==> src/rtl/operation_control_word_2_rotator.sv <==
// In-service register with OCW2 EOI / rotation command handling for an 8259-style controller.
// Optional feature macro: OCW2_AUTO_EOI_EN enables auto-EOI clearing on the last INTA strobe.
`timescale 1ns/1ps

module operation_control_word_2_rotator #(
   parameter int NUM_LEVELS = 8,
   parameter int LEVEL_W    = $clog2(NUM_LEVELS)
) (
   input  logic                  clock,
   input  logic                  reset,
   input  logic                  write_initial_command_word_1,
   input  logic                  auto_eoi_config,
   input  logic                  write_operation_control_word_2,
   input  logic [7:0]            internal_data_bus,
   input  logic [LEVEL_W-1:0]    level_select,
   input  logic                  acknowledge_set,
   input  logic [NUM_LEVELS-1:0] acknowledge_interrupt,
   input  logic                  end_of_acknowledge_sequence,
   output logic [NUM_LEVELS-1:0] in_service_register,
   output logic [NUM_LEVELS-1:0] highest_level_in_service,
   output logic [NUM_LEVELS-1:0] end_of_interrupt,
   output logic                  auto_rotate_mode,
   output logic [LEVEL_W-1:0]    priority_rotate,
   output logic                  eoi_error
);

   localparam logic [2:0] CMD_SET_PRIORITY = 3'b110;

   logic [NUM_LEVELS-1:0] r_isr;
   logic [NUM_LEVELS-1:0] r_eoi;
   logic                  r_arm;
   logic                  r_err;
   logic [LEVEL_W-1:0]    r_rot;

   logic [2:0]            w_cmd;
   logic [NUM_LEVELS-1:0] w_highest;
   logic [NUM_LEVELS-1:0] w_set;
   logic [NUM_LEVELS-1:0] w_sel_onehot;
   logic [NUM_LEVELS-1:0] w_target;
   logic [LEVEL_W-1:0]    w_target_idx;
   logic [NUM_LEVELS-1:0] w_clear;
   logic                  w_err;
   logic                  w_rot_load;
   logic [LEVEL_W-1:0]    w_rot_next;
   logic                  w_mode_wr;
   logic                  w_auto_eoi;
   logic                  w_unused;

   function automatic logic [LEVEL_W-1:0] f_level_of(input logic [NUM_LEVELS-1:0] v);
      f_level_of = '0;
      for (int i = 0; i < NUM_LEVELS; i++) begin
         if (v[i]) f_level_of = LEVEL_W'(i);
      end
   endfunction

`ifdef OCW2_AUTO_EOI_EN
   assign w_auto_eoi = auto_eoi_config & end_of_acknowledge_sequence;
   assign w_unused   = ^internal_data_bus[4:0];
`else
   assign w_auto_eoi = 1'b0;
   assign w_unused   = ^{internal_data_bus[4:0], auto_eoi_config, end_of_acknowledge_sequence};
`endif

   // Scan from the level just above the lowest-priority one; the index wraps naturally
   // because NUM_LEVELS is a power of two.
   always_comb begin
      logic [LEVEL_W-1:0] idx;
      logic               found;
      w_highest = '0;
      found     = 1'b0;
      idx       = '0;
      for (int i = 1; i <= NUM_LEVELS; i++) begin
         idx = r_rot + LEVEL_W'(i);
         if (!found && r_isr[idx]) begin
            w_highest[idx] = 1'b1;
            found          = 1'b1;
         end
      end
   end

   assign w_cmd        = internal_data_bus[7:5];
   assign w_set        = acknowledge_set ? acknowledge_interrupt : '0;
   assign w_sel_onehot = {{(NUM_LEVELS-1){1'b0}}, 1'b1} << level_select;
   assign w_target     = w_cmd[1] ? w_sel_onehot : w_highest;
   assign w_target_idx = w_cmd[1] ? level_select : f_level_of(w_highest);
   assign w_mode_wr    = write_operation_control_word_2 && (w_cmd[1:0] == 2'b00);

   // Auto-EOI owns the clear/rotate path for the cycle; a concurrent OCW2 EOI, rotate or
   // set-priority is dropped, while auto-rotate mode writes still land.
   always_comb begin
      w_clear    = '0;
      w_err      = 1'b0;
      w_rot_load = 1'b0;
      w_rot_next = r_rot;
      if (w_auto_eoi) begin
         w_clear = acknowledge_interrupt;
         if (r_arm && (|acknowledge_interrupt)) begin
            w_rot_load = 1'b1;
            w_rot_next = f_level_of(acknowledge_interrupt);
         end
      end else if (write_operation_control_word_2) begin
         if (w_cmd == CMD_SET_PRIORITY) begin
            w_rot_load = 1'b1;
            w_rot_next = level_select;
         end else if (w_cmd[0]) begin
            if ((w_target & r_isr) == '0) begin
               w_err = 1'b1;
            end else begin
               w_clear = w_target;
               if (w_cmd[2]) begin
                  w_rot_load = 1'b1;
                  w_rot_next = w_target_idx;
               end
            end
         end
      end
   end

   always_ff @(posedge clock) begin
      if (reset || write_initial_command_word_1) begin
         r_isr <= '0;
         r_eoi <= '0;
         r_err <= 1'b0;
         r_arm <= 1'b0;
         r_rot <= LEVEL_W'(NUM_LEVELS - 1);
      end else begin
         r_isr <= (r_isr & ~w_clear) | w_set;
         r_eoi <= w_clear;
         r_err <= w_err;
         if (w_rot_load) r_rot <= w_rot_next;
         if (w_mode_wr)  r_arm <= w_cmd[2];
      end
   end

   assign in_service_register      = r_isr;
   assign highest_level_in_service = w_highest;
   assign end_of_interrupt         = r_eoi;
   assign auto_rotate_mode         = r_arm;
   assign priority_rotate          = r_rot;
   assign eoi_error                = r_err;

endmodule

==> config.mk <==
export PLATFORM = ihp-sg13g2
export DESIGN_NAME = operation_control_word_2_rotator
export DESIGN_NICKNAME = d
export VERILOG_FILES = /design/src/rtl/operation_control_word_2_rotator.sv
export SDC_FILE = /design/constraint.sdc
export NUM_CORES = 1
export LEC_CHECK = 0
export BUFFER_PORTS_ARGS = -buffer_cell sg13g2_buf_2
export CORE_MARGIN = 25
export CORE_UTILIZATION = 58
export DETAILED_ROUTE_END_ITERATION = 6
export GPL_ROUTABILITY_DRIVEN = 0
export HOLD_SLACK_MARGIN = 0.15
export PLACE_DENSITY_LB_ADDON = 0.1
export SLEW_MARGIN = 20
export SYNTH_ARGS = -nofsm -noshare
export SYNTH_HDL_FRONTEND = slang
export SYNTH_SLANG_ARGS = --single-unit
==> constraint.sdc <==
create_clock -name clock -period 2.7 [get_ports clock]
set_input_delay 0.27 -clock clock [delete_from_list [all_inputs] [get_ports clock]]
set_output_delay 0.27 -clock clock [all_outputs]
set_load 0.02 [all_outputs]
==> flow_summary.yaml, run 1 <==
synthesis:
  ys_seq_area_frac: 0.231
  yosys.area_share.simple: 0.391
  synth_seq_cells: 21
  synth_area_sq_um: 4460
  synth_cell_type_count: 37
  synth-xor-area-share: 0
  synth_top_area_frac: 0.231
  synthTopCellsByArea: "dfrbpq_1 (23%), mux4_1 (6.8%), nor2_1 (6.5%)"
  synth_comb_area_leader: "simple AND/OR/NAND/NOR gates"
  synth_ff_type: "dfrbpq_1"
  synth_area_per_cell_sq_um: 12.8
  yosysTopAreaCell: "dfrbpq_1"
  synth_cells: 347
  synth-warning-count: 1
  muxShareOfSynthArea: 0.122
  synth_compound_area_frac: 0.179
sta:
  setup-violations-final: 0
  relSlewSlack: 0.877
  hold_viol: 0
  skew_ns: 0.00476
  fin_setup_tns_ns: 0
  tightest_slew_ns: 0.310
  fmaxAchievable_mhz: 392
  drv_fanout: 0
  maxSlewViolCount: 0
  rsz0062_at_grt: "false"
  min_period_ns: 2.55
  period_share: 0.946
die:
  start_util: 0.617
  die_y_microns: 138
  core_area_sq_um: 7220
  die_x_microns: 138
  tap_cells: 0
  row_count: 22
  design.die.area_sq_um: 19000
  io_pins: 55
finish:
  drive_gt1_frac: 0.152
  syn_to_final_growth_pct: 16.3
  stdcell_count: 442
  layout.nets: 467
  final_common_cell: "buf_2"
  fin_util: 0.718
  final_cell_mix: "buf_2 (51), buf_1 (43), nor2_1 (40), nand2_1 (39), o21ai_1 (30)"
  num_antenna_cells: 0
critical_path:
  startpoint_type: "flop"
  required_ns: 2.77
  r2r-end: "priority_rotate[1]$_SDFFE_PP1P_"
  r2r-start: "priority_rotate[1]$_SDFFE_PP1P_"
  path_buf_inv: 1
  crit_type: "reg2reg"
  path_max_fanout: 7
  critical-path-max-stage-delay_ns: 0.30
  slowest_stage: "nand4_1"
  cp_top_family: "multiplexers"
  r2r_cells: 11
  arrival_ns: 2.62
  path_cells: "buf_1 -> mux2_2 -> mux4_1 -> or3_1 -> a21oi_2 -> a22oi_1 -> nand4_1 -> a221oi_1 -> and4_1 -> a21o_2 -> mux2_1"
  worstSetupEndpointType: "flop"
  ff2ff_setup_slack_ns: 0.15
drt:
  vias: 3003
  antenna_left: 0
  routed_wl_microns: 12200
  drc: 0
  viasPerCell: 6.79
  drt-pass1-iter-count: 5
  routedWlPerCell_microns: 27.5
  drt_iter0_drc: 383
cts:
  clk_pin_slew_worst_paths_ns: 0.05
  cts_tree: "done"
  worstSkewPairLatency_ns: 0.19
  ctsHoldBuffers: 0
  clk_path_buf_depth: 2
  htreeDepth: 2
  cts_root_buffer: "buf_4"
  numCtsBuffers: 5
  cts.sinks: 21
worst_hold_path:
  hp-class: "in2reg"
  whs_endpoint: "in_service_register[3]$_SDFF_PP0_"
  hold_start: "acknowledge_interrupt[3]"
  hold_depth: 3
grt:
  antenna_found_initial: 0
  grt_usage: 0.0854
  grt_first_pass_wirelength_microns: 18700
  grt_pass1_vias: 2883
  grt_overflow: 0
  grt_max_degree: 9
power_and_ir_drop:
  leakagePower_uw: 0.150
  power_density_nw_per_um2: 141
  ir_worst_vdd_v: 0.00150
placed_design:
  port-buffer-count: 47
  post-place-cells: 432
  dp.final_hpwl_microns: 10100
run:
  drv_cap: 0
status:
  status: "complete, no violations"
## Yosys cell counts (3+ instances only)
cell,count
a21o_1,6
a21oi_1,19
a221oi_1,8
a22oi_1,12
and2_1,10
and3_1,4
and4_1,4
buf_1,17
buf_2,5
buf_4,3
dfrbpq_1,21
inv_1,8
mux2_1,12
mux4_1,8
nand2_1,39
nand2b_1,10
nand3_1,18
nand4_1,7
nor2_1,40
nor2b_1,9
nor3_1,19
nor4_1,6
nor4_2,4
o21ai_1,30
or2_1,9
or4_1,6
## worst max-delay path by stage
stage / from / endpoint / slack (ns) / cells past startpoint
after floorplan: priority_rotate[1]$_SDFFE_PP1P_ / priority_rotate[1]$_SDFFE_PP1P_ / 0.52 / 12
after global placement: priority_rotate[1]$_SDFFE_PP1P_ / priority_rotate[2]$_SDFFE_PP1P_ / 0.26 / 11
after detailed placement: priority_rotate[1]$_SDFFE_PP1P_ / priority_rotate[2]$_SDFFE_PP1P_ / 0.25 / 13
after CTS: priority_rotate[1]$_SDFFE_PP1P_ / highest_level_in_service[2] / 0.22 / 12
after global routing: priority_rotate[1]$_SDFFE_PP1P_ / priority_rotate[2]$_SDFFE_PP1P_ / 0.03 / 11
final: priority_rotate[1]$_SDFFE_PP1P_ / priority_rotate[1]$_SDFFE_PP1P_ / 0.15 / 11
## layer usage
metal   track usage  routed length (microns)
Metal5     0.000740                       82
Metal4     0.000940                      996
Metal3        0.137                     5480
Metal2        0.211                     5620
## power breakdown
group / internal, uW / switching [uW]
Clock: 71.6 / 74.3
Sequential: 420 / 5.25
Combinational: 62.2 / 95.2
Total: 554 / 175
## cells by family after synthesis
| kind of cell | count (synthesis) |
|---|---|
| AND/OR/NAND/NOR | 190 |
| AO/OA/AOI/OAI | 77 |
| buffers and inverters | 37 |
| multiplexers | 21 |
| flip-flops | 21 |
| other | 1 |
## registers in the layout (all words and copies together), names as in the netlist
name,count
in_service_register,8
priority_rotate,3
end_of_interrupt,8
auto_rotate_mode,1
eoi_error,1
## through the flow
step                hold WS [ns]  worst slack (ns)  total power [uW]  area (sq um)
floorplan                  0.347             0.521               534          4600
global placement           0.298             0.264               580          5080
detailed placement         0.314             0.252               582          5080
CTS                        0.242             0.218               728          5170
global route               0.249            0.0309               759          5190
finish                     0.253             0.146               729          5190
## cell type report
class	count	area [sq um]
inverter	10	58.1
fill	379	2040
tie	21	152
timing repair buffer	94	775
multi-input combinational	288	3080
clock buffer	5	72.6
sequential	21	1030
clock inverter	3	16.3
## worst min-delay path, delay by kind of cell
kind	cells	cell delay [ns]
compound gates	1	0.05
simple gates	1	0.04
buf+inv	1	0.06
## timing repair
item	CTS	global route
gates resized for setup	0	0
endpoints found under the setup margin	0	3
hold endpoints to repair	0	0
setup buffers	0	2
Note: power is estimated with default switching activity, not from simulation.
==> run 2: changes to the inputs <==
--- a/config.mk
+++ b/config.mk
@@ -7,7 +7,7 @@
 export LEC_CHECK = 0
 export BUFFER_PORTS_ARGS = -buffer_cell sg13g2_buf_2
 export CORE_MARGIN = 25
-export CORE_UTILIZATION = 58
+export CORE_UTILIZATION = 50
 export DETAILED_ROUTE_END_ITERATION = 6
 export GPL_ROUTABILITY_DRIVEN = 0
 export HOLD_SLACK_MARGIN = 0.15
==> run 2 against run 1 <==
  * Register-to-register slack better by 0.04 ns
  * Final area shrank 0.28%
  * Total power increased by 0.28%
  * Critical endpoint unchanged
  * Utilization fell by 11 points
  * Die area increased by 10%
  * Clock-buffer cell count unchanged
  * Flip-flop and latch count unchanged
  * Global-route usage shrank 0.57 points
  * Non-clock buffer count decreased by 2
==> flow_summary.yaml, run 2 (same netlist as run 1, synthesis figures left out) <==
cts:
  htreeDepth: 2
  cts_root_buffer: "buf_4"
  cts.sinks: 21
  cts_setup_buffers: 0
  worstSkewPairLatency_ns: 0.19
  cts_resized: 0
  ctsHoldBuffers: 0
  clk_pin_slew_worst_paths_ns: 0.05
  numCtsBuffers: 5
  cts_tree: "done"
  clk_path_buf_depth: 2
finish:
  final_cell_mix: "buf_2 (51), buf_1 (41), nor2_1 (40), nand2_1 (39), o21ai_1 (30)"
  syn_to_final_growth_pct: 16.0
  layout.nets: 465
  num_antenna_cells: 0
  drive_gt1_frac: 0.152
  final_common_cell: "buf_2"
  fin_util: 0.609
critical_path:
  r2r_cells: 11
  path_max_fanout: 8
  path_cells: "buf_2 -> mux2_1 -> mux4_1 -> or2_1 -> nor3_1 -> o21ai_1 -> nand4_1 -> a221oi_1 -> and4_1 -> a21o_2 -> mux2_1"
  crit_path_end: "priority_rotate[1]$_SDFFE_PP1P_"
  cp_common_cell: "mux2_1"
  r2r-start: "priority_rotate[1]$_SDFFE_PP1P_"
  required_ns: 2.77
  startpoint_type: "flop"
  critical_path.startpoint: "priority_rotate[1]$_SDFFE_PP1P_"
  crit_type: "reg2reg"
  ff2ff_setup_slack_ns: 0.19
  r2r-end: "priority_rotate[1]$_SDFFE_PP1P_"
  arrival_ns: 2.59
  worstSetupEndpointType: "flop"
  critical-path-max-stage-delay_ns: 0.30
  slowest_stage: "mux4_1"
grt:
  grt_max_degree: 9
  antenna_found_initial: 0
  grt_usage: 0.0797
  grt_overflow: 0
  grt_first_pass_wirelength_microns: 19300
  grt_pass1_vias: 2933
power_and_ir_drop:
  power_density_nw_per_um2: 141
  switchingPower_uw: 177
  leakagePower_uw: 0.227
  p_int_uw: 553
  seq_power_share: 0.582
  clockPowerShare: 0.205
  ir_worst_vdd_v: 0.00151
  power_frac_comb: 0.214
  netSwitchingFraction: 0.242
sta:
  hold_slack_ns: 0.250
  maxSlewViolCount: 0
  drv_fanout: 0
  fin_setup_tns_ns: 0
  min_period_ns: 2.51
  fin_ws_ns: 0.189
  tightest_slew_ns: 0.310
  period_share: 0.930
  fmaxAchievable_mhz: 398
  hold_viol: 0
  setup-violations-final: 0
  rsz0062_at_grt: "false"
  relSlewSlack: 0.876
  skew_ns: 0.00660
placed_design:
  dp.final_hpwl_microns: 10100
  post-place-ws_ns: 0.273
  port-buffer-count: 47
die:
  row_count: 24
  core_area_sq_um: 8490
  design.die.area_sq_um: 20900
  tap_cells: 0
  die_y_microns: 144
  die_x_microns: 144
  io_pins: 55
  start_util: 0.525
drt:
  antenna_left: 0
  routed_wl_microns: 12300
  drc: 0
  wl_metal2_microns: 5950
  drt-pass1-iter-count: 5
  routedWlPerCell_microns: 27.9
  wl_metal4_microns: 831
  drt_iter0_drc: 289
  viasPerCell: 6.75
  vias: 2972
  route.metal3.wl_microns: 5480
run:
  drv_cap: 0
status:
  status: "complete, no violations"
worst_hold_path:
  hp-class: "in2reg"
## run 2: cell count changes in the layout (fill, tap and decap cells not counted)
| cell | previous run | this run |
|---|---|---|
| buf_1 | 43 | 41 |
## run 2: through the flow
step	area, sq um	instances	power [uW]
finish	5170	440	731
global route	5170	440	765
CTS	5160	439	732
detailed placement	5070	431	583
global placement	5070	431	583
floorplan	4600	367	534
## run 2: critical path: cells and delay by family, from the launching register on
| kind | cells | cell delay, ns |
|---|---|---|
| buffers and inverters | 1 | 0.17 |
| muxes | 3 | 0.70 |
| and+or+nand+nor | 4 | 0.78 |
| AOI/OAI and AO/OA | 3 | 0.48 |
| DFF | 1 | 0.26 |
## run 2: metal layers
layer | up-vias | share of wire | global-route usage
Metal1 | 1448 | - | -
Metal2 | 1366 | 0.49 | 0.207
Metal3 | 158 | 0.45 | 0.121
Metal4 | 0 | 0.068 | 0
Metal5 | - | 0 | 0
## run 2: worst min path at each step
stage,cells after the start,startpoint,endpoint,slack (ns)
CTS,3,acknowledge_interrupt[4],in_service_register[4]$_SDFF_PP0_,0.24
global placement,2,auto_rotate_mode$_SDFFE_PP0P_,auto_rotate_mode$_SDFFE_PP0P_,0.30
finish,3,acknowledge_interrupt[6],in_service_register[6]$_SDFF_PP0_,0.25
global route,3,acknowledge_interrupt[4],in_service_register[4]$_SDFF_PP0_,0.24
detailed placement,2,auto_rotate_mode$_SDFFE_PP0P_,auto_rotate_mode$_SDFFE_PP0P_,0.30
floorplan,2,auto_rotate_mode$_SDFFE_PP0P_,auto_rotate_mode$_SDFFE_PP0P_,0.35
## run 2: area by class of cell
type	count	area [sq um]
Inverter	10	58.1
Tie cell	21	152
Timing Repair Buffer	92	760
Multi-Input combinational cell	288	3080
Fill cell	492	3320
Sequential cell	21	1030
Clock buffer	5	72.6
Clock inverter	3	16.3
## run 2: power groups by stage
| stage | clock network, uW | logic (uW) | registers [uW] |
|---|---|---|---|
| after global routing | 169 | 171 | 425 |
| after CTS | 154 | 153 | 425 |
| after global placement | 0 | 152 | 430 |
| after floorplan | 0 | 103 | 431 |
| final | 149 | 156 | 425 |
| after detailed placement | 0 | 153 | 430 |
==> run 3: changes to the inputs <==
==> constraint.sdc (replaced) <==
create_clock -name clock -period 2.2 [get_ports clock]
set_input_delay 0.22 -clock clock [delete_from_list [all_inputs] [get_ports clock]]
set_output_delay 0.22 -clock clock [all_outputs]
set_load 0.02 [all_outputs]
==> run 3 against run 2 <==
  * The run now ends with negative setup slack unresolved
  * Clock power up 20%
  * Utilization up 9.5 points
  * Fmax up 11%
  * Critical path type unchanged
  * Clock skew about the same
  * Total power up 29%
  * Sequential share of layout area down 2.6 points
  * Hold slack worse by 0.048 ns
  * First-iteration DRC count up 27%
  * Critical endpoint unchanged
  * Via count up 12%
  * Cell count up 18%
  * Final area up 16%
  * Sequential power up 22%
==> flow_summary.yaml, run 3 (same netlist as run 1, synthesis figures left out) <==
critical_path:
  r2r_cells: 12
  slowest_stage: "mux4_1"
  crit_type: "reg2reg"
  path_max_fanout: 7
  r2r-start: "priority_rotate[1]$_SDFFE_PP1P_"
  r2r-end: "priority_rotate[1]$_SDFFE_PP1P_"
  critical-path-max-stage-delay_ns: 0.29
  ff2ff_setup_slack_ns: -0.05
  path_cells: "buf_8 -> mux2_2 -> mux4_1 -> or4_1 -> nor3_2 -> nand4_1 -> nand4_1 -> buf_4 -> mux2_1 -> a221oi_1 -> a21o_2 -> mux2_1"
  startpoint_type: "flop"
  worstSetupEndpointType: "flop"
  arrival_ns: 2.32
  required_ns: 2.26
sta:
  hold_slack_ns: 0.202
  fin_setup_tns_ns: -0.0975
  rsz0062_at_grt: "true"
  tightest_slew_ns: 0.289
  maxSlewViolCount: 0
  fin_ws_ns: -0.0540
  relSlewSlack: 0.885
  fmaxAchievable_mhz: 444
  period_share: 1.02
  min_period_ns: 2.25
  hold_viol: 0
  skew_ns: 0.00616
  setup-violations-final: 3
  drv_fanout: 0
die:
  row_count: 24
  design.die.area_sq_um: 20900
  core_area_sq_um: 8490
  tap_cells: 0
  start_util: 0.525
  die_y_microns: 144
  io_pins: 55
  die_x_microns: 144
drt:
  drt_iter0_drc: 368
  vias: 3340
  antenna_left: 0
  viasPerCell: 6.44
  routedWlPerCell_microns: 26.4
  drt-pass1-iter-count: 4
  drc: 0
  routed_wl_microns: 13700
worst_hold_path:
  hold_depth: 3
  hold_start: "internal_data_bus[7]"
  hp-class: "in2reg"
  whs_endpoint: "auto_rotate_mode$_SDFFE_PP0P_"
cts:
  cts.sinks: 21
  htreeDepth: 2
  clk_path_buf_depth: 2
  worstSkewPairLatency_ns: 0.19
  numCtsBuffers: 5
  ctsHoldBuffers: 0
  cts_root_buffer: "buf_4"
  cts_tree: "done"
  clk_pin_slew_worst_paths_ns: 0.05
power_and_ir_drop:
  ir_worst_vdd_v: 0.00421
  leakagePower_uw: 0.185
  power_uw: 939
  power_density_nw_per_um2: 157
finish:
  nFillCells: 462
  layout.nets: 544
  syn_to_final_growth_pct: 34.1
  seq_area_sq_um: 1030
  final_common_cell: "buf_1"
  multi_input_area_sq_um: 3110
  num_antenna_cells: 0
  final_cell_mix: "buf_1 (97), buf_2 (60), nand2_1 (39), nor2_1 (37), o21ai_1 (30)"
  drive_gt1_frac: 0.198
grt:
  grt_pass1_vias: 3132
  grt_first_pass_wirelength_microns: 20900
  grt_max_degree: 9
  antenna_found_initial: 0
  grt_overflow: 0
  grt_usage: 0.0863
placed_design:
  dp.final_hpwl_microns: 11200
  post-place-ws_ns: -0.0913
  port-buffer-count: 47
status:
  status: "finished, violations left"
  violations: "negative setup slack"
run:
  drv_cap: 0
-- run 3: cell count changes in the layout (fill, tap and decap cells not counted), moves of 4 or more --
cell    previous run  this run
mux2_2             1         5
mux2_1            12         8
buf_2             51        60
buf_4              5        10
buf_8              0         9
buf_1             41        97
-- run 3: how the worst max path moves through the flow --
stage | cells after the start | slack, ns | start | to
after CTS | 11 | 0.002 | priority_rotate[1]$_SDFFE_PP1P_ | priority_rotate[1]$_SDFFE_PP1P_
final | 12 | -0.05 | priority_rotate[1]$_SDFFE_PP1P_ | priority_rotate[1]$_SDFFE_PP1P_
after global placement | 13 | -0.05 | priority_rotate[1]$_SDFFE_PP1P_ | priority_rotate[1]$_SDFFE_PP1P_
after floorplan | 12 | 0.02 | priority_rotate[1]$_SDFFE_PP1P_ | priority_rotate[1]$_SDFFE_PP1P_
after detailed placement | 13 | -0.09 | priority_rotate[1]$_SDFFE_PP1P_ | priority_rotate[1]$_SDFFE_PP1P_
after global routing | 16 | -0.16 | priority_rotate[1]$_SDFFE_PP1P_ | priority_rotate[1]$_SDFFE_PP1P_
-- run 3: layout make-up --
type | instances | area share
clock buffers | 5 | 0.0121
clock inverters | 3 | 0.00273
inverters | 10 | 0.0100
multi-input cells | 288 | 0.520
flip-flops and latches | 21 | 0.173
tie cells | 21 | 0.0255
repair buffers | 171 | 0.256
-- run 3: stage by stage --
stage                     std cells  area, sq um  utilization
final                           519         5980        0.704
after global routing            519         5980        0.704
after CTS                       507         5730        0.675
after detailed placement        488         5540        0.653
after global placement          488         5540        0.653
after floorplan                 367         4600            -
-- run 3: timing repair --
action	CTS	global route
endpoints found under the hold margin	0	0
pin swaps	12	29
setup buffers	11	15
gates cloned	0	0
gates resized for setup	6	28
endpoints found under the setup margin	6	14
-- run 3: layer usage --
metal | wire, microns | part of all wire | up-vias | track usage
Metal1 | - | - | 1612 | -
Metal2 | 6480 | 0.47 | 1512 | 0.218
Metal3 | 5860 | 0.43 | 210 | 0.131
Metal4 | 1320 | 0.097 | 6 | 0.00580
Metal5 | 28 | 0.0020 | - | 0
-- run 3: worst max-delay path: cells and delay by family (launching register included) --
family	cells	cell delay (ns)
muxes	4	0.77
buffers and inverters	2	0.20
DFF	1	0.22
and+or+nand+nor	4	0.65
AOI/OAI and AO/OA	2	0.27
-- run 3: report_power, final --
group | internal (uW) | switching (uW) | total [uW]
clock | 87.9 | 90.5 | 179
sequential | 516 | 3.84 | 520
combinational | 108 | 133 | 241
